This design was run with modified .lib files in place of the original ASAP7 PDK's. Gate delays, capacitances and power were changed (see the excerpt below), so these are not the results of the original ASAP7. The PDK's .lef, .gds and wire RC files are unchanged.

**src/rtl/phy_tx_stripe_ser.sv**
```systemverilog
// rtl/phy_tx_stripe_ser.sv - byte striper and N-lane parallel-to-serial transmitter
//
// Purpose:
//   Accepts bytes over a valid/ready handshake, stripes them round-robin into
//   one staging slot per lane, and on every frame boundary loads all lanes'
//   shift registers at once. Lanes with no staged byte send IDLE_SYM.
//
// Ports:
//   clk_8f       in   serial bit clock
//   reset_L      in   asynchronous active-low reset
//   data_in      in   input symbol (DATA_W bits)
//   valid_in     in   data_in valid
//   ready_out    out  a byte can be accepted this cycle
//   transfer     out  serial bit per lane (bit i = lane i)
//   lane_active  out  1 = lane is shifting real data, 0 = IDLE_SYM
//   frame_start  out  1-cycle pulse coincident with the first bit of a frame

module phy_tx_stripe_ser #(
  parameter int                N_LANES   = 2,
  parameter int                DATA_W    = 8,
  parameter logic [DATA_W-1:0] IDLE_SYM  = 8'hBC,
  parameter bit                MSB_FIRST = 1'b1
) (
  input  logic               clk_8f,
  input  logic               reset_L,
  input  logic [DATA_W-1:0]  data_in,
  input  logic               valid_in,
  output logic               ready_out,
  output logic [N_LANES-1:0] transfer,
  output logic [N_LANES-1:0] lane_active,
  output logic               frame_start
);

  localparam int CNT_W = $clog2(DATA_W);
  localparam int PTR_W = (N_LANES > 1) ? $clog2(N_LANES) : 1;
  localparam logic [CNT_W-1:0] CNT_LAST = CNT_W'(DATA_W - 1);
  localparam logic [PTR_W-1:0] PTR_LAST = PTR_W'(N_LANES - 1);

  logic [CNT_W-1:0]   r_cnt;
  logic [PTR_W-1:0]   r_ptr;
  logic [N_LANES-1:0] r_full;
  logic [DATA_W-1:0]  r_slot  [N_LANES];
  logic [DATA_W-1:0]  r_shift [N_LANES];

  logic               w_load;
  logic               w_accept;
  logic [DATA_W-1:0]  w_shift_next [N_LANES];

  // The last bit cycle of a frame hands every slot to the shifters; refusing
  // input on that cycle means a slot is never written and consumed together.
  assign w_load    = (r_cnt == CNT_LAST);
  assign ready_out = ~r_full[r_ptr] && ~w_load;
  assign w_accept  = valid_in && ready_out;

  always_comb begin
    for (int i = 0; i < N_LANES; i++) begin
      if (w_load) begin
        w_shift_next[i] = r_full[i] ? r_slot[i] : IDLE_SYM;
      end else if (MSB_FIRST) begin
        w_shift_next[i] = {r_shift[i][DATA_W-2:0], 1'b0};
      end else begin
        w_shift_next[i] = {1'b0, r_shift[i][DATA_W-1:1]};
      end
    end
  end

  always_ff @(posedge clk_8f or negedge reset_L) begin
    if (!reset_L) begin
      r_cnt       <= '0;
      r_ptr       <= '0;
      r_full      <= '0;
      transfer    <= '0;
      lane_active <= '0;
      frame_start <= 1'b0;
      for (int i = 0; i < N_LANES; i++) begin
        r_slot[i]  <= '0;
        r_shift[i] <= '0;
      end
    end else begin
      r_cnt       <= w_load ? '0 : r_cnt + 1'b1;
      frame_start <= w_load;

      // transfer mirrors the output end of the updated shifter so the first
      // bit of a freshly loaded symbol is on the line right after the load.
      for (int i = 0; i < N_LANES; i++) begin
        r_shift[i]  <= w_shift_next[i];
        transfer[i] <= MSB_FIRST ? w_shift_next[i][DATA_W-1] : w_shift_next[i][0];
      end

      if (w_load) begin
        lane_active <= r_full;
        r_full      <= '0;
        r_ptr       <= '0;
      end else if (w_accept) begin
        r_slot[r_ptr] <= data_in;
        r_full[r_ptr] <= 1'b1;
        r_ptr         <= (r_ptr == PTR_LAST) ? '0 : r_ptr + 1'b1;
      end
    end
  end

endmodule

```
**config.mk**
```make
export PLATFORM = asap7
export DESIGN_NAME = phy_tx_stripe_ser
export DESIGN_NICKNAME = d
export VERILOG_FILES = /design/src/rtl/phy_tx_stripe_ser.sv
export SDC_FILE = /design/constraint.sdc
export NUM_CORES = 1
export LEC_CHECK = 0
export ABC_CLOCK_PERIOD_IN_PS = 350
export BUFFER_PORTS_ARGS = -buffer_cell BUFx2_ASAP7_75t_R
export CAP_MARGIN = 10
export CORE_ASPECT_RATIO = 0.7
export CORE_MARGIN = 1.5
export CORE_UTILIZATION = 50
export CORNER = TC
export CTS_CLUSTER_DIAMETER = 50
export DETAILED_ROUTE_END_ITERATION = 16
export PLACE_DENSITY = 0.7
export SETUP_SLACK_MARGIN = 10.0
export SYNTH_ARGS = -nofsm -noshare
export SYNTH_HDL_FRONTEND = slang
export SYNTH_SLANG_ARGS = --single-unit
export TC_NLDM_LIB_FILES = /design/modified/asap7sc7p5t_AO_RVT_TT_nldm_211120.lib /design/modified/asap7sc7p5t_INVBUF_RVT_TT_nldm_220122.lib /design/modified/asap7sc7p5t_OA_RVT_TT_nldm_211120.lib /design/modified/asap7sc7p5t_SIMPLE_RVT_TT_nldm_211120.lib /design/modified/asap7sc7p5t_SEQ_RVT_TT_nldm_220123.lib
```
**constraint.sdc**
```tcl
# times in ps, capacitances in fF
create_clock -name clk_8f -period 350 [get_ports clk_8f]
set_clock_uncertainty 15 [all_clocks]
set_input_delay 17.5 -clock clk_8f [delete_from_list [all_inputs] [get_ports clk_8f]]
set_output_delay 17.5 -clock clk_8f [all_outputs]
set_load 3 [all_outputs]
```
**asap7_excerpts/config.mk**
```make
# Excerpt of asap7/config.mk
# A value set with ?= is a default, which the design's own settings replace.
export DONT_USE_CELLS          = *x1p*_ASAP7* *xp*_ASAP7*
export DONT_USE_CELLS          += SDF* ICG*
export MIN_ROUTING_LAYER       ?= M2
export MIN_CLK_ROUTING_LAYER   ?= M4
export MAX_ROUTING_LAYER       ?= M7
```
**asap7_excerpts/tech.lef**
```lef
# Excerpt of asap7/lef/asap7_tech_1x_201209.lef
LAYER M2
  TYPE ROUTING ;
  DIRECTION HORIZONTAL ;
  WIDTH 0.018 ;
  PITCH 0.045 0.036 ;
END M2
LAYER M3
  TYPE ROUTING ;
  DIRECTION VERTICAL ;
  PITCH 0.036 ;
  WIDTH 0.018 ;
END M3
LAYER M4
  TYPE ROUTING ;
  DIRECTION HORIZONTAL ;
  PITCH 0.048 ;
  WIDTH 0.024 ;
END M4
LAYER M5
  TYPE ROUTING ;
  DIRECTION VERTICAL ;
  PITCH 0.048 ;
  WIDTH 0.024 ;
END M5
LAYER M6
  TYPE ROUTING ;
  DIRECTION HORIZONTAL ;
  PITCH 0.064 ;
  WIDTH 0.032 ;
END M6
LAYER M7
  TYPE ROUTING ;
  DIRECTION VERTICAL ;
  PITCH 0.064 ;
  WIDTH 0.032 ;
  TYPE ROUTING ;
  DIRECTION VERTICAL ;
END M7
# Excerpt of asap7/lef/asap7sc7p5t_28_R_1x_220121a.lef
SITE asap7sc7p5t
  CLASS CORE ;
  SIZE 0.054 BY 0.270 ;
END asap7sc7p5t
```
**asap7_excerpts/setRC.tcl**
```tcl
# Excerpt of asap7/setRC.tcl
# kohm/um and fF/um, for estimates until the routed wires are extracted.
set_layer_rc -layer M2 -resistance 4.62311E-02 -capacitance 1.84542E-01
set_layer_rc -layer M3 -resistance 3.63251E-02 -capacitance 1.53955E-01
set_layer_rc -layer M4 -resistance 2.03083E-02 -capacitance 1.89434E-01
set_layer_rc -layer M5 -resistance 1.93005E-02 -capacitance 1.71593E-01
set_layer_rc -layer M6 -resistance 1.18619E-02 -capacitance 1.76146E-01
set_layer_rc -layer M7 -resistance 1.25311E-02 -capacitance 1.47030E-01
set_wire_rc -signal -resistance 3.23151E-02 -capacitance 1.73323E-01
set_wire_rc -clock -resistance 5.13971E-02 -capacitance 1.44549E-01
```
**asap7_excerpts/modified/cells.lib**
```liberty
/* Modified .lib (not the original ASAP7 values) */
/* An excerpt, not the whole library; the values are the modified ones that the flow read. Cells:
   for some kinds of gate, the type with the most total area after synthesis (run 1). It also covers
   part of the worst setup path after synthesis (run 1). Delay tables are given for some arcs of
   that path, cut to the rows and columns near its slews and loads. Where several tables fit an
   arc's edges, the slowest sets its delay; tables that set no delay on this path are left out.
   Further tables are examples, with their first few index points only. Units and nominal
   conditions, the same in each file, are given once. Other cells, attributes and tables are
   omitted. */
/* /design/modified/asap7sc7p5t_AO_RVT_TT_nldm_211120.lib (modified) */
library (asap7sc7p5t_AO_RVT_TT_nldm_211120) {
  delay_model : table_lookup;
  capacitive_load_unit (1,ff);
  leakage_power_unit : "1pW";
  time_unit : "1ps";
  voltage_unit : "1V";
  input_threshold_pct_fall : 50;
  input_threshold_pct_rise : 50;
  nom_voltage : 0.7;
  output_threshold_pct_fall : 50;
  output_threshold_pct_rise : 50;
  slew_lower_threshold_pct_fall : 10;
  slew_lower_threshold_pct_rise : 10;
  slew_upper_threshold_pct_fall : 90;
  slew_upper_threshold_pct_rise : 90;
  lu_table_template (delay_template_7x7_x1) {
    variable_1 : input_net_transition;
    variable_2 : total_output_net_capacitance;
  }
  power_lut_template (power_template_7x7_x1) {
    variable_1 : input_transition_time;
    variable_2 : total_output_net_capacitance;
  }
  cell (AOI21x1_ASAP7_75t_R) {
    area : 0.11664;
    leakage_power () {
      value : 162.508;
    }
    pin (Y) {
      direction : output;
      function : "(!A1 * !B) + (!A2 * !B)";
      max_capacitance : 23.04;
      timing () {
        related_pin : "A1";
        timing_sense : negative_unate;
        timing_type : combinational;
        cell_rise (delay_template_7x7_x1) {
          index_1 ("5, 10");
          index_2 ("0.36, 0.72");
          values ( \
            "12.7472, 15.1311", \
            "14.6929, 17.0542" \
          );
        }
      }
      internal_power () {
        related_pin : "B";
        when : "(!A1 * !A2)";
        rise_power (power_template_7x7_x1) {
          index_1 ("5, 10");
          index_2 ("0.36, 0.72");
          values ( \
            "0.263803, 0.267908", \
            "0.257828, 0.262934" \
          );
        }
      }
    }
    pin (A1) {
      direction : input;
      capacitance : 1.39065;
    }
    pin (A2) {
      direction : input;
      capacitance : 1.20411;
    }
    pin (B) {
      direction : input;
      capacitance : 1.41796;
    }
  }
}
/* /design/modified/asap7sc7p5t_INVBUF_RVT_TT_nldm_220122.lib (modified) */
library (asap7sc7p5t_INVBUF_RVT_TT_nldm_211120) {
  lu_table_template (delay_template_7x7_x1) {
    variable_1 : input_net_transition;
    variable_2 : total_output_net_capacitance;
  }
  cell (BUFx6f_ASAP7_75t_R) {
    area : 0.1458;
    leakage_power () {
      value : 724.411;
    }
    pin (Y) {
      direction : output;
      function : "A";
      max_capacitance : 184.32;
      timing () {
        related_pin : "A";
        timing_sense : positive_unate;
        timing_type : combinational;
        cell_fall (delay_template_7x7_x1) {
          index_1 ("10, 20, 40, 80");
          index_2 ("2.88, 5.76, 11.52");
          values ( \
            "25.2907, 28.5088, 33.8961", \
            "30.4024, 33.5748, 38.9628", \
            "39.0014, 42.3313, 47.9064", \
            "50.8773, 54.502, 60.3098" \
          );
        }
      }
    }
    pin (A) {
      direction : input;
      capacitance : 1.19084;
    }
  }
  cell (INVx1_ASAP7_75t_R) {
    area : 0.04374;
    leakage_power () {
      value : 71.1107;
    }
    pin (Y) {
      direction : output;
      function : "!A";
      max_capacitance : 46.08;
      timing () {
        related_pin : "A";
        timing_sense : negative_unate;
        timing_type : combinational;
        cell_rise (delay_template_7x7_x1) {
          index_1 ("5, 10");
          index_2 ("0.72, 1.44");
          values ( \
            "10.2917, 14.6635", \
            "12.962, 17.3077" \
          );
        }
      }
    }
    pin (A) {
      direction : input;
      capacitance : 0.588932;
    }
  }
}
/* /design/modified/asap7sc7p5t_OA_RVT_TT_nldm_211120.lib (modified) */
library (asap7sc7p5t_OA_RVT_TT_nldm_211120) {
  lu_table_template (delay_template_7x7_x1) {
    variable_1 : input_net_transition;
    variable_2 : total_output_net_capacitance;
  }
  cell (OA21x2_ASAP7_75t_R) {
    area : 0.10206;
    leakage_power () {
      value : 165.374;
    }
    pin (Y) {
      direction : output;
      function : "(A1 * B) + (A2 * B)";
      max_capacitance : 92.16;
    }
    pin (A1) {
      direction : input;
      capacitance : 0.565778;
    }
    pin (A2) {
      direction : input;
      capacitance : 0.596589;
    }
    pin (B) {
      direction : input;
      capacitance : 0.584107;
    }
  }
  cell (OAI21x1_ASAP7_75t_R) {
    area : 0.11664;
    pin (Y) {
      direction : output;
      function : "(!A1 * !A2) + (!B)";
      max_capacitance : 46.08;
      timing () {
        related_pin : "B";
        timing_sense : negative_unate;
        timing_type : combinational;
        when : "(!A1 * A2)";
        cell_rise (delay_template_7x7_x1) {
          index_1 ("10, 20");
          index_2 ("0.72, 1.44");
          values ( \
            "6.23407, 7.5648", \
            "8.24953, 10.0667" \
          );
        }
      }
    }
    pin (A1) {
      direction : input;
      capacitance : 1.13465;
    }
    pin (A2) {
      direction : input;
      capacitance : 0.971547;
    }
    pin (B) {
      direction : input;
      capacitance : 1.2757;
    }
  }
}
/* /design/modified/asap7sc7p5t_SIMPLE_RVT_TT_nldm_211120.lib (modified) */
library (asap7sc7p5t_SIMPLE_RVT_TT_nldm_211120) {
  lu_table_template (delay_template_7x7_x1) {
    variable_1 : input_net_transition;
    variable_2 : total_output_net_capacitance;
  }
  power_lut_template (power_template_7x7_x1) {
    variable_1 : input_transition_time;
    variable_2 : total_output_net_capacitance;
  }
  cell (AND3x1_ASAP7_75t_R) {
    area : 0.08748;
    leakage_power () {
      value : 135.018;
    }
    pin (Y) {
      direction : output;
      function : "(A * B * C)";
      max_capacitance : 46.08;
      timing () {
        related_pin : "A";
        timing_sense : positive_unate;
        timing_type : combinational;
        cell_rise (delay_template_7x7_x1) {
          index_1 ("5, 10");
          index_2 ("0.72, 1.44, 2.88");
          values ( \
            "24.0935, 28.2542, 35.3696", \
            "25.5189, 29.7316, 36.7653" \
          );
        }
      }
      internal_power () {
        related_pin : "C";
        rise_power (power_template_7x7_x1) {
          index_1 ("5, 10");
          index_2 ("0.72, 1.44");
          values ( \
            "0.0980728, 0.102351", \
            "0.0948478, 0.0989298" \
          );
        }
      }
    }
    pin (A) {
      direction : input;
      capacitance : 0.772579;
    }
    pin (B) {
      direction : input;
      capacitance : 0.72445;
    }
    pin (C) {
      direction : input;
      capacitance : 0.7235;
    }
  }
  cell (NAND2x1_ASAP7_75t_R) {
    area : 0.08748;
    leakage_power () {
      value : 96.7096;
    }
    pin (Y) {
      direction : output;
      function : "(!A) + (!B)";
      max_capacitance : 46.08;
      timing () {
        related_pin : "A";
        timing_sense : negative_unate;
        timing_type : combinational;
        cell_rise (delay_template_7x7_x1) {
          index_1 ("5, 10");
          index_2 ("0.72, 1.44");
          values ( \
            "12.8676, 16.5432", \
            "14.9947, 18.791" \
          );
        }
      }
    }
    pin (A) {
      direction : input;
      capacitance : 0.930772;
    }
    pin (B) {
      direction : input;
      capacitance : 0.930911;
    }
  }
  cell (NOR2x1_ASAP7_75t_R) {
    area : 0.08748;
    leakage_power () {
      value : 114.888;
    }
    pin (Y) {
      direction : output;
      function : "(!A * !B)";
      max_capacitance : 46.08;
      timing () {
        related_pin : "A";
        timing_sense : negative_unate;
        timing_type : combinational;
        cell_rise (delay_template_7x7_x1) {
          index_1 ("5, 10");
          index_2 ("0.72, 1.44");
          values ( \
            "10.2557, 13.356", \
            "11.9173, 15.042" \
          );
        }
      }
    }
    pin (A) {
      direction : input;
      capacitance : 0.991346;
    }
    pin (B) {
      direction : input;
      capacitance : 1.00701;
    }
  }
  cell (OR3x1_ASAP7_75t_R) {
    area : 0.08748;
    leakage_power () {
      value : 180.779;
    }
    pin (Y) {
      direction : output;
      function : "(A) + (B) + (C)";
      max_capacitance : 46.08;
    }
    pin (A) {
      direction : input;
      capacitance : 0.792622;
    }
    pin (B) {
      direction : input;
      capacitance : 0.741103;
    }
    pin (C) {
      direction : input;
      capacitance : 0.741486;
    }
  }
  cell (OR3x2_ASAP7_75t_R) {
    area : 0.10206;
    pin (Y) {
      direction : output;
      function : "(A) + (B) + (C)";
      max_capacitance : 92.16;
      timing () {
        related_pin : "B";
        timing_sense : positive_unate;
        timing_type : combinational;
        cell_fall (delay_template_7x7_x1) {
          index_1 ("20, 40");
          index_2 ("2.88, 5.76");
          values ( \
            "39.8479, 46.1475", \
            "44.4538, 50.7442" \
          );
        }
      }
    }
    pin (A) {
      direction : input;
      capacitance : 0.792556;
    }
    pin (B) {
      direction : input;
      capacitance : 0.73849;
    }
    pin (C) {
      direction : input;
      capacitance : 0.77783;
    }
  }
  cell (TIEHIx1_ASAP7_75t_R) {
    area : 0.04374;
    leakage_power () {
      value : 0.964516;
    }
    pin (H) {
      direction : output;
      function : "1";
    }
  }
  cell (XOR2x2_ASAP7_75t_R) {
    area : 0.16038;
    leakage_power () {
      value : 335.013;
    }
    pin (Y) {
      direction : output;
      function : "(A * !B) + (!A * B)";
      max_capacitance : 92.16;
      timing () {
        related_pin : "A";
        timing_sense : positive_unate;
        timing_type : combinational;
        when : "!B";
        cell_rise (delay_template_7x7_x1) {
          index_1 ("5, 10, 20");
          index_2 ("1.44, 2.88");
          values ( \
            "20.6056, 24.1002", \
            "21.6847, 25.1769", \
            "23.6855, 27.1614" \
          );
        }
      }
    }
    pin (A) {
      direction : input;
      capacitance : 0.939254;
    }
    pin (B) {
      direction : input;
      capacitance : 0.991472;
    }
  }
}
/* /design/modified/asap7sc7p5t_SEQ_RVT_TT_nldm_220123.lib (modified) */
library (asap7sc7p5t_SEQ_RVT_TT_nldm_220123) {
  lu_table_template (delay_template_7x7) {
    variable_1 : input_net_transition;
    variable_2 : total_output_net_capacitance;
  }
  power_lut_template (passive_power_template_7x1) {
    variable_1 : input_transition_time;
  }
  cell (DFFASRHQNx1_ASAP7_75t_R) {
    area : 0.37908;
    leakage_power () {
      value : 548.255;
    }
    pin (QN) {
      direction : output;
      function : "IQN";
      max_capacitance : 46.08;
      timing () {
        related_pin : "CLK";
        timing_sense : non_unate;
        timing_type : rising_edge;
        cell_fall (delay_template_7x7) {
          index_1 ("5, 10");
          index_2 ("1.44, 2.88, 5.76");
          values ( \
            "59.877, 69.2326, 83.0647", \
            "61.6536, 71.0138, 84.8457" \
          );
        }
      }
    }
    pin (CLK) {
      direction : input;
      capacitance : 0.421238;
      internal_power () {
        when : "(!D * !RESETN * !SETN * !QN)";
        rise_power (passive_power_template_7x1) {
          index_1 ("5, 10");
          values ( \
            "0.283035, 0.279954" \
          );
        }
      }
    }
    pin (D) {
      direction : input;
      capacitance : 0.511128;
    }
    pin (RESETN) {
      direction : input;
      capacitance : 0.673209;
    }
    pin (SETN) {
      direction : input;
      capacitance : 0.9823;
    }
    ff (IQN,IQNN) {
      clear : "!SETN";
      clocked_on : "CLK";
      next_state : "!D";
      preset : "!RESETN";
    }
  }
}
```
(results with the modified .lib)
# Word-level counts from Yosys, hierarchy flattened

Cells that the tools add are included.

Reduce and logical (&&, ||, !) cells: 6
Magnitude comparators: 4
Shift operators: 0
Bitwise logic cells: 4
$add $sub $neg: 2
Mux-type cells: 17
Divide/modulo/power cells: 0
Multiply operators: 0
Equality and inequality tests: 1

Operators by type and width:

| kind                                                        | count |
|---|---|
| 2-to-1 mux 8 bit                                            | 5 |
| bitwise mux 16 bit                                          | 1 |
| demux 8 bit (select 1 bit)                                  | 1 |
| 2-to-1 mux 1 bit                                            | 6 |
| logical AND 1 bit                                           | 4 |
| 2-to-1 mux 2 bit                                            | 2 |
| adder 3 x 1 -> 3 bit (second input constant)                | 1 |
| == test 3 bit (second input constant)                       | 1 |
| 2-to-1 mux 3 bit                                            | 1 |
| greater-or-equal comparator 2 bit (second input constant)   | 1 |
| less-than comparator 1 x 2 -> 1 bit (second input constant) | 1 |
| less-than comparator 2 x 1 -> 1 bit (second input constant) | 1 |
| NOT 1 bit                                                   | 2 |
| NOT 1 -> 2 bit                                              | 1 |
| bitwise OR 2 bit                                            | 1 |
| AND reduction 2 bit                                         | 1 |
| nonzero test 2 bit                                          | 1 |
| adder 1 bit (second input constant)                         | 1 |
| demux 1 bit (select 1 bit)                                  | 1 |
| greater-or-equal comparator 1 bit (second input constant)   | 1 |

Bits in registers: 41
Memory bits (read-only): 0
Latch bits: 0
Word-level logic and storage cells: 44
Memories: 0
Bits in writable memories: 0

# Logic depth before layout (Yosys ltp)

Gate-level depths: netlist (run 1).

Depth after elaboration: 7
Mapped depth: 5
Mapped depth without buffers: 4

# Worst setup path after synthesis (run 1)

No wires, ideal clock.

Path kind: register -> register
From: register r_cnt[0]
To: register r_shift[1] in the netlist's numbering
Arrival time: 223.0 ps
Path slack: 88.7 ps
Stages on the path, launching flop included: 6
Setup time: 23.3 ps
Cells stage by stage: DFFASRHQNx1 > OR3x2 > BUFx6f > BUFx6f > OR3x1 > OAI21x1

RTL lines:

| item                           | RTL line | source |
|---|---|---|
| start: declaration             | 39       | `logic [CNT_W-1:0] r_cnt;` |
| start signal: assignment       | 80       | `r_cnt <= w_load ? '0 : r_cnt + 1'b1;` |
| end signal: indexed assignment | 86       | `r_shift[i] <= w_shift_next[i];` |
| end: declaration               | 43       | `logic [DATA_W-1:0] r_shift [N_LANES];` |

# Worst setup path in the final report (run 1)

From: register r_ptr
To: register r_slot[15] in the netlist's numbering

Longest elaborated chain between the ends: 6

Ends and longest elaborated chain:

| item                                                                                  | RTL line | source |
|---|---|---|
| start: declaration                                                                    | 40       | `logic [PTR_W-1:0] r_ptr;` |
| start signal: assignment                                                              | 97       | `r_ptr <= (r_ptr == PTR_LAST) ? '0 : r_ptr + 1'b1;` |
| NOT 1 -> 2 bit (implied by the code) or 2-to-1 mux 1 bit (tied branches)              | 95, 52   |  |
| greater-or-equal comparator 2 bit (implied by the code), or another cell as far along | 95       | `r_slot[r_ptr] <= data_in;` |
| logical AND 1 bit (implied by the code) or NOT 1 bit (tied branches)                  | 95, 52   |  |
| 2-to-1 mux 8 bit (implied by the code) or logical AND 1 bit (tied branches)           | 95, 52   |  |
| demux 8 bit (select 1 bit) or logical AND 1 bit (tied branches)                       | 95, 53   |  |
| bitwise mux 16 bit or AND reduction 2 bit (tied branches)                             | n/a      |  |
| end signal: indexed assignment                                                        | 95       |  |
| end: declaration                                                                      | 42       | `logic [DATA_W-1:0] r_slot [N_LANES];` |

Parallel ways exist; a longest one is shown, timed or not. The select of a mux whose other input is x is not followed.
A chain may end at the register's enable or synchronous reset.

# The excerpt's cells in the synthesized netlist (run 1)

Instances and area:

| library cell    | count | area of all instances (sq um) |
|---|---|---|
| DFFASRHQNx1     | 41    | 15.542 |
| AOI21x1         | 18    | 2.100 |
| AND3x1          | 12    | 1.050 |
| INVx1           | 20    | 0.875 |
| OA21x2          | 7     | 0.714 |
| BUFx6f          | 4     | 0.583 |
| OR3x1           | 6     | 0.525 |
| OAI21x1         | 4     | 0.467 |
| NAND2x1         | 3     | 0.262 |
| XOR2x2          | 1     | 0.160 |
| OR3x2           | 1     | 0.102 |
| NOR2x1          | 1     | 0.087 |
| TIEHIx1         | 1     | 0.044 |
| other types (9) | 39    | 3.776 |
| total           | 158   | 26.288 |

# Slew, load and delay along the worst setup path after synthesis (run 1)

No wires, ideal clock.

Path kind: register -> register
Clock arrival at the launching flip-flop: 0.0 ps

Arcs:

| library cell | arc       | transitions  | slew at the input (ps) | output load (fF) | cell delay (ps) |
|---|---|---|---|---|---|
| DFFASRHQNx1  | CLK -> QN | rise -> fall | 0.0                    | 2.83             | 67.1 |
| OR3x2        | B -> Y    | fall -> fall | 38.9                   | 3.52             | 45.6 |
| BUFx6f       | A -> Y    | fall -> fall | 20.8                   | 6.95             | 35.0 |
| BUFx6f       | A -> Y    | fall -> fall | 18.2                   | 9.15             | 35.8 |
| OR3x1        | C -> Y    | fall -> fall | 21.7                   | 1.28             | 32.5 |
| OAI21x1      | B -> Y    | fall -> rise | 15.6                   | 0.51             | 6.9 |

Arrival time: 223.0 ps
Data required time: 311.7 ps
Path slack: 88.7 ps

(results with the modified .lib)
==> impl_metrics.py, run 1 <==
metrics = {
    "routing": {
        "routed_wl_um": 480,
        "via_per_inst": 6.31,
        "wl_m3_um": 232,
        "drt_iter0_markers": 31,
        "m4_length_um": 60,
        "wl_m2_um": 169,
        "ant_nets": 0,
        "drc": 0,
        "avgRoutedWirePerCell_um": 1.66,
        "dr.pass1.iters": 4,
        "dr_total_vias": 1824,
    },
    "power": {
        "switching_power_w": 0.0000821,
        "swShare": 0.295,
        "powerDensity_nw_per_um2": 8510,
        "ir_drop_v": 0.00324,
        "power_w": 0.000279,
        "combPwrFrac": 0.177,
        "p_clk_frac": 0.212,
        "intPower_w": 0.000197,
        "p_leak_nw": 35.8,
        "power.share.sequential": 0.611,
    },
    "synth": {
        "synth_common_cells": "DFFASRHQNx1, INVx1, AOI21x1",
        "ys_warn_count": 1,
        "synth_area_leaders": "DFFASRHQNx1, AOI21x1, AND3x1",
        "synth_seq_cells": 41,
        "syn_avg_cell_area_um2": 0.166,
        "yosys.area.top_type": "DFFASRHQNx1",
        "synth_most_common_cell": "DFFASRHQNx1",
        "synthDistinctLibCells": 22,
        "async_flop_share": 1.00,
        "synth_area_um2": 26.3,
        "ys_seq_area_frac": 0.591,
        "synth.top_cell.area_share": 0.591,
        "ys.flop_type": "DFFASRHQNx1",
        "synthCells": 158,
    },
    "clock_tree": {
        "clk_latency_ps": 78,
        "tritoncts": "done",
        "cts_made_buffers": 5,
        "clock_sink_count": 41,
        "cts_max_path_buffers": 2,
        "clockRootBuffer": "BUFx2",
        "h-tree-depth": 2,
        "clk_transition_reported_paths_ps": 49,
    },
    "global_routing": {
        "overflow": 0,
        "grt_pass1_wl_um": 777,
        "grtUsageTotal": 0.0578,
        "grt_max_degree": 26,
        "grt_pass1_vias": 1708,
    },
    "critical_path": {
        "reg2reg_slack_ps": 14,
        "timing.rr.start": "r_ptr$_DFFE_PN0P_",
        "critPathSlowestCell": "DFFASRHQNx1",
        "crit_type": "flip-flop to flip-flop",
        "worst-path-max-fanout": 11,
        "r2r_end": "r_slot[15]$_DFFE_PN0P_",
        "required_ps": 395,
        "ff2ff_path_depth": 4,
        "crit_family": "simple AND/OR/NAND/NOR gates",
        "slowest_delay_ps": 86,
        "critPathArrivalTime_ps": 381,
        "crit_path_end": "r_slot[15]$_DFFE_PN0P_",
        "crit_chain": "BUFx3, AND3x1, AND2x2, AO21x2",
        "crit_start": "r_ptr$_DFFE_PN0P_",
        "cp.depth": 4,
        "cp-end-kind": "flip-flop",
        "crit_path_start_kind": "flip-flop",
        "path_buf_inv": 1,
    },
    "timing": {
        "timing_max_transition_violations_final": 0,
        "maxSlewHeadroom": 0.530,
        "rsz0062_at_grt": "true",
        "setup_viol": 0,
        "finalSetupTns_ps": 0,
        "fin_crit_ps": 336,
        "clock.fmax_mhz": 2970,
        "min_period_over_period": 0.961,
        "hold_viol": 0,
        "worstMarginPinSlew_ps": 150,
    },
    "min_path": {
        "worstHoldPathType": "primary input to flip-flop",
        "min_from": "valid_in",
    },
    "floorplan": {
        "dieWidth_um": 11.7,
        "core-area_um2": 51.3,
        "dieHeight_um": 9.07,
        "start_util": 0.512,
        "ios": 17,
        "row_count": 22,
        "die_area_um2": 106,
    },
    "cells_and_area": {
        "area_delta_synth_final_pct": 24.5,
        "drive_above_1_share": 0.331,
        "antenna_cells": 0,
        "final_nets": 255,
        "final_util": 0.638,
    },
    "place": {
        "dp_hpwl_um": 309,
        "portBuffers": 16,
        "gp_routability_congestion": 0.527,
    },
    "job": {
        "maxCapViolCount": 0,
    },
    "status": {
        "status": "finished, final reports clean",
    },
}
## worst min path at each step
stage               slack [ps]  cells after the start                     end
finish                       5                      4       r_ptr$_DFFE_PN0P_
global route                 1                      4       r_ptr$_DFFE_PN0P_
CTS                          2                      4       r_ptr$_DFFE_PN0P_
detailed placement          35                      2  r_slot[10]$_DFFE_PN0P_
global placement            36                      2  r_slot[10]$_DFFE_PN0P_
floorplan                  -19                      0   frame_start$_DFF_PN0_
## kinds of logic after synthesis
logic type,count (synthesis),synth area share
compound gates,45,0.181
buf+inv,33,0.0865
other cells,1,0.00166
flops,41,0.591
simple gates,37,0.134
xor+xnor,1,0.00610
## power groups by stage
stage | logic, W | registers [W] | clock network [W]
after floorplan | 0.0000356 | 0.000173 | 0
after global placement | 0.0000440 | 0.000175 | 0
after detailed placement | 0.0000445 | 0.000175 | 0
after CTS | 0.0000497 | 0.000170 | 0.0000586
after global routing | 0.0000522 | 0.000172 | 0.0000626
final | 0.0000493 | 0.000170 | 0.0000591
## worst reg2reg max path, stage delays in order (launching register included)
cell         delay (ps)
DFFASRHQNx1          86
BUFx3                41
AND3x1               80
AND2x2               54
AO21x2               42
## sequential cells by signal, indices dropped and copies added (netlist names)
register / flops
r_slot: 16
lane_active: 2
r_cnt: 3
r_ptr: 1
r_full: 2
transfer: 2
frame_start: 1
r_shift: 14
## per-layer routing
metal	vias up	part of all wire	GRT usage
M1	660	-	-
M2	1008	0.35	0.127
M3	138	0.48	0.112
M4	18	0.13	0.0226
M5	0	0.035	0.0210
M6	0	0	0
M7	-	0	0
## through the flow
stage          hold WS [ps]  std cells  instance area (um2)  worst slack [ps]
2_1_floorplan         -19.3        198                 28.0              88.7
3_3_place_gp           35.7        252                 29.8              57.1
3_5_place_dp           35.3        252                 29.8              51.8
4_1_cts                2.17        288                 32.7              12.6
5_1_grt                1.44        289                 32.7              7.47
6_report               5.22        289                 32.7              13.8
## timing repair
| item | CTS | global route |
|---|---|---|
| setup buffers | 6 | 2 |
| gates resized for setup | 5 | 0 |
| setup endpoints to repair | 1 | 1 |
| cloned | 1 | 0 |
| hold endpoints to repair | 55 | 0 |
| hold buffers | 21 | 0 |
## layout by cell type (no fill, tap or decap), drive strengths merged
master | netlist | routed
BUF | 11 | 58
DFFASRHQN | 41 | 41
TIEHI | 1 | 41
INV | 22 | 22
AOI21 | 18 | 18
AO21 | 16 | 16
AND3 | 12 | 12
AND5 | 8 | 8
OA21 | 7 | 7
OR3 | 7 | 7
AND2 | 5 | 5
OAI21 | 4 | 4
NAND2 | 3 | 3
XOR2 | 1 | 1
NOR2 | 1 | 1
OR4 | 1 | 1
## layout make-up
class | instances | area (um2)
clock buffer | 8 | 0.583
fill | 266 | 18.6
inverter | 22 | 1.02
multi-input combinational | 83 | 8.43
sequential | 41 | 15.5
tap | 44 | 1.28
tie | 41 | 1.79
timing repair buffer | 50 | 4.08
No activity file was read; power rests on OpenSTA's default activity.
==> run 2, diff against run 1 <==
--- a/config.mk
+++ b/config.mk
@@ -9,7 +9,7 @@
 export BUFFER_PORTS_ARGS = -buffer_cell BUFx2_ASAP7_75t_R
 export CAP_MARGIN = 10
 export CORE_ASPECT_RATIO = 0.7
-export CORE_MARGIN = 1.5
+export CORE_MARGIN = 1
 export CORE_UTILIZATION = 50
 export CORNER = TC
 export CTS_CLUSTER_DIAMETER = 50
(results with the modified .lib)
==> run 2 against run 1 <==
Via count shrank 1.5%. Worst hold slack worse by 4.2 ps. Cell count up 1.0%. Sequential share of layout area is 0.54 points lower. Sequential power about the same. Die area shrank 19%. First-iteration DRC count decreased by 6.5%. Global-route usage rose by 1.3 points. Combinational power about the same. Core utilization rose by 0.74 points. Power is 0.32% higher. Critical path depth unchanged.
==> impl_metrics.py, run 2 (same netlist as run 1, synthesis figures left out) <==
metrics = {
    "status": {
        "status": "finished, final reports clean",
    },
    "cells_and_area": {
        "final_nets": 259,
        "layout_commonest_cell": "BUFx2",
        "regMostFlops": "r_slot",
        "area_delta_synth_final_pct": 26.0,
        "drive_above_1_share": 0.339,
        "reg_top3": "r_slot x16, r_shift x14, r_cnt x3",
        "final_area_um2": 33.1,
        "largest_reg_flops": 16,
        "antenna_cells": 0,
        "final_cell_mix": "BUFx2, DFFASRHQNx1, TIEHIx1",
    },
    "clock_tree": {
        "clk_latency_ps": 77,
        "cts_max_path_buffers": 2,
        "clock_sink_count": 41,
        "clockRootBuffer": "BUFx2",
        "tritoncts": "done",
        "clk_transition_reported_paths_ps": 46,
        "h-tree-depth": 2,
        "cts_made_buffers": 5,
    },
    "critical_path": {
        "r2r_end": "r_slot[14]$_DFFE_PN0P_",
        "path_buf_inv": 1,
        "critPathArrivalTime_ps": 376,
        "critPathSlowestCell": "DFFASRHQNx1",
        "crit_type": "flip-flop to flip-flop",
        "slowest_delay_ps": 84,
        "crit_path_start_kind": "flip-flop",
        "worst-path-max-fanout": 11,
        "crit_family": "simple AND/OR/NAND/NOR gates",
        "timing.rr.start": "r_ptr$_DFFE_PN0P_",
        "cp-end-kind": "flip-flop",
        "reg2reg_slack_ps": 18,
        "ff2ff_path_depth": 4,
        "crit_chain": "BUFx3, AND3x1, AND2x2, AO21x2",
        "required_ps": 394,
    },
    "routing": {
        "ant_nets": 0,
        "dr.pass1.iters": 6,
        "routed_wl_um": 450,
        "drc": 0,
        "via_per_inst": 6.15,
        "avgRoutedWirePerCell_um": 1.54,
        "drt_iter0_markers": 29,
        "dr_total_vias": 1796,
    },
    "global_routing": {
        "grt_max_degree": 29,
        "grtUsageTotal": 0.0705,
        "grt_pass1_wl_um": 772,
        "grt_pass1_vias": 1647,
        "overflow": 0,
    },
    "floorplan": {
        "core-area_um2": 51.3,
        "dieHeight_um": 8.07,
        "start_util": 0.512,
        "die_area_um2": 86.0,
        "ios": 17,
        "dieWidth_um": 10.7,
        "row_count": 22,
    },
    "min_path": {
        "worstHoldPathType": "primary input to asynchronous set/reset pin",
    },
    "place": {
        "dp_hpwl_um": 309,
        "gp_routability_congestion": 0.520,
        "portBuffers": 16,
        "placed_area_um2": 29.9,
    },
    "timing": {
        "finalSetupTns_ps": 0,
        "timing_max_transition_violations_final": 0,
        "clock.fmax_mhz": 3010,
        "setup_viol": 0,
        "maxSlewHeadroom": 0.491,
        "min_period_over_period": 0.948,
        "rsz0062_at_grt": "false",
        "worstMarginPinSlew_ps": 163,
        "fin_crit_ps": 332,
        "hold_viol": 0,
    },
    "power": {
        "ir_drop_v": 0.00301,
        "powerDensity_nw_per_um2": 8440,
        "p_leak_nw": 37.7,
    },
    "job": {
        "maxCapViolCount": 0,
    },
}
[run 2: changes by cell type in the layout (fill, tap and decap cells not counted)]
cell,before,now
BUFx2,45,42
BUFx3,10,16
BUFx4,1,0
BUFx8,0,1
[run 2: per-stage QoR]
step                std cells   util  setup WS [ps]  hold slack, ps  total power [W]
CTS                       288  0.639           14.9            1.11         0.000281
global placement          254  0.582           61.7            35.0         0.000218
floorplan                 198      -           88.7           -19.3         0.000208
finish                    292  0.645           18.1            1.00         0.000280
detailed placement        254  0.582           52.2            35.0         0.000220
global route              292  0.645           9.34            2.20         0.000288
[run 2: where the power goes]
part           switching (W)  leakage [nW]  internal (W)  total (W)
Clock              0.0000387          1.15     0.0000217  0.0000604
Combinational      0.0000251          22.9     0.0000241  0.0000492
Sequential         0.0000160          13.6      0.000154   0.000170
Total              0.0000798          37.7      0.000200   0.000280
[run 2: what timing repair did]
action / in CTS / in global routing
hold endpoints to repair: 55 / 0
pin swaps: 0 / 0
hold buffers: 20 / 0
setup endpoints to repair: 1 / 1
setup buffers: 7 / 5
resized for setup: 6 / 0
cloned: 0 / 0
[run 2: worst max-delay path by stage]
stage	cells after the start	to	slack [ps]	start
final	4	r_slot[14]$_DFFE_PN0P_	18	r_ptr$_DFFE_PN0P_
after global routing	4	ready_out	9	r_full[1]$_DFFE_PN0P_
after CTS	5	ready_out	15	r_full[0]$_DFFE_PN0P_
after detailed placement	4	ready_out	52	r_ptr$_DFFE_PN0P_
after global placement	4	ready_out	62	r_ptr$_DFFE_PN0P_
after floorplan	5	r_shift[1]$_DFF_PN0_	89	r_cnt[0]$_DFF_PN0_
[run 2: area by class of cell]
class,count,area (um2)
tie cells,41,1.79
flip-flops and latches,41,15.5
repair buffers,54,4.43
well taps,44,1.28
multi-input cells,83,8.43
fillers,268,18.2
clock buffers,7,0.612
inverters,22,1.02
[run 2: worst reg2reg max path: cells and delay by family, from the launching register on]
kind                   cells  stage delay [ps]
AOI/OAI and AO/OA          1               41
buffers and inverters      1               40
DFF                        1               84
and+or+nand+nor            2              135
[run 2: layer usage]
metal,vias up,routed length (um),part of all wire,track usage
M1,667,-,-,-
M2,998,159,0.35,0.162
M4,13,51,0.11,0.0258
M3,118,229,0.51,0.139
M7,-,0,0,0
M6,0,0,0,0
M5,0,9,0.020,0.0186
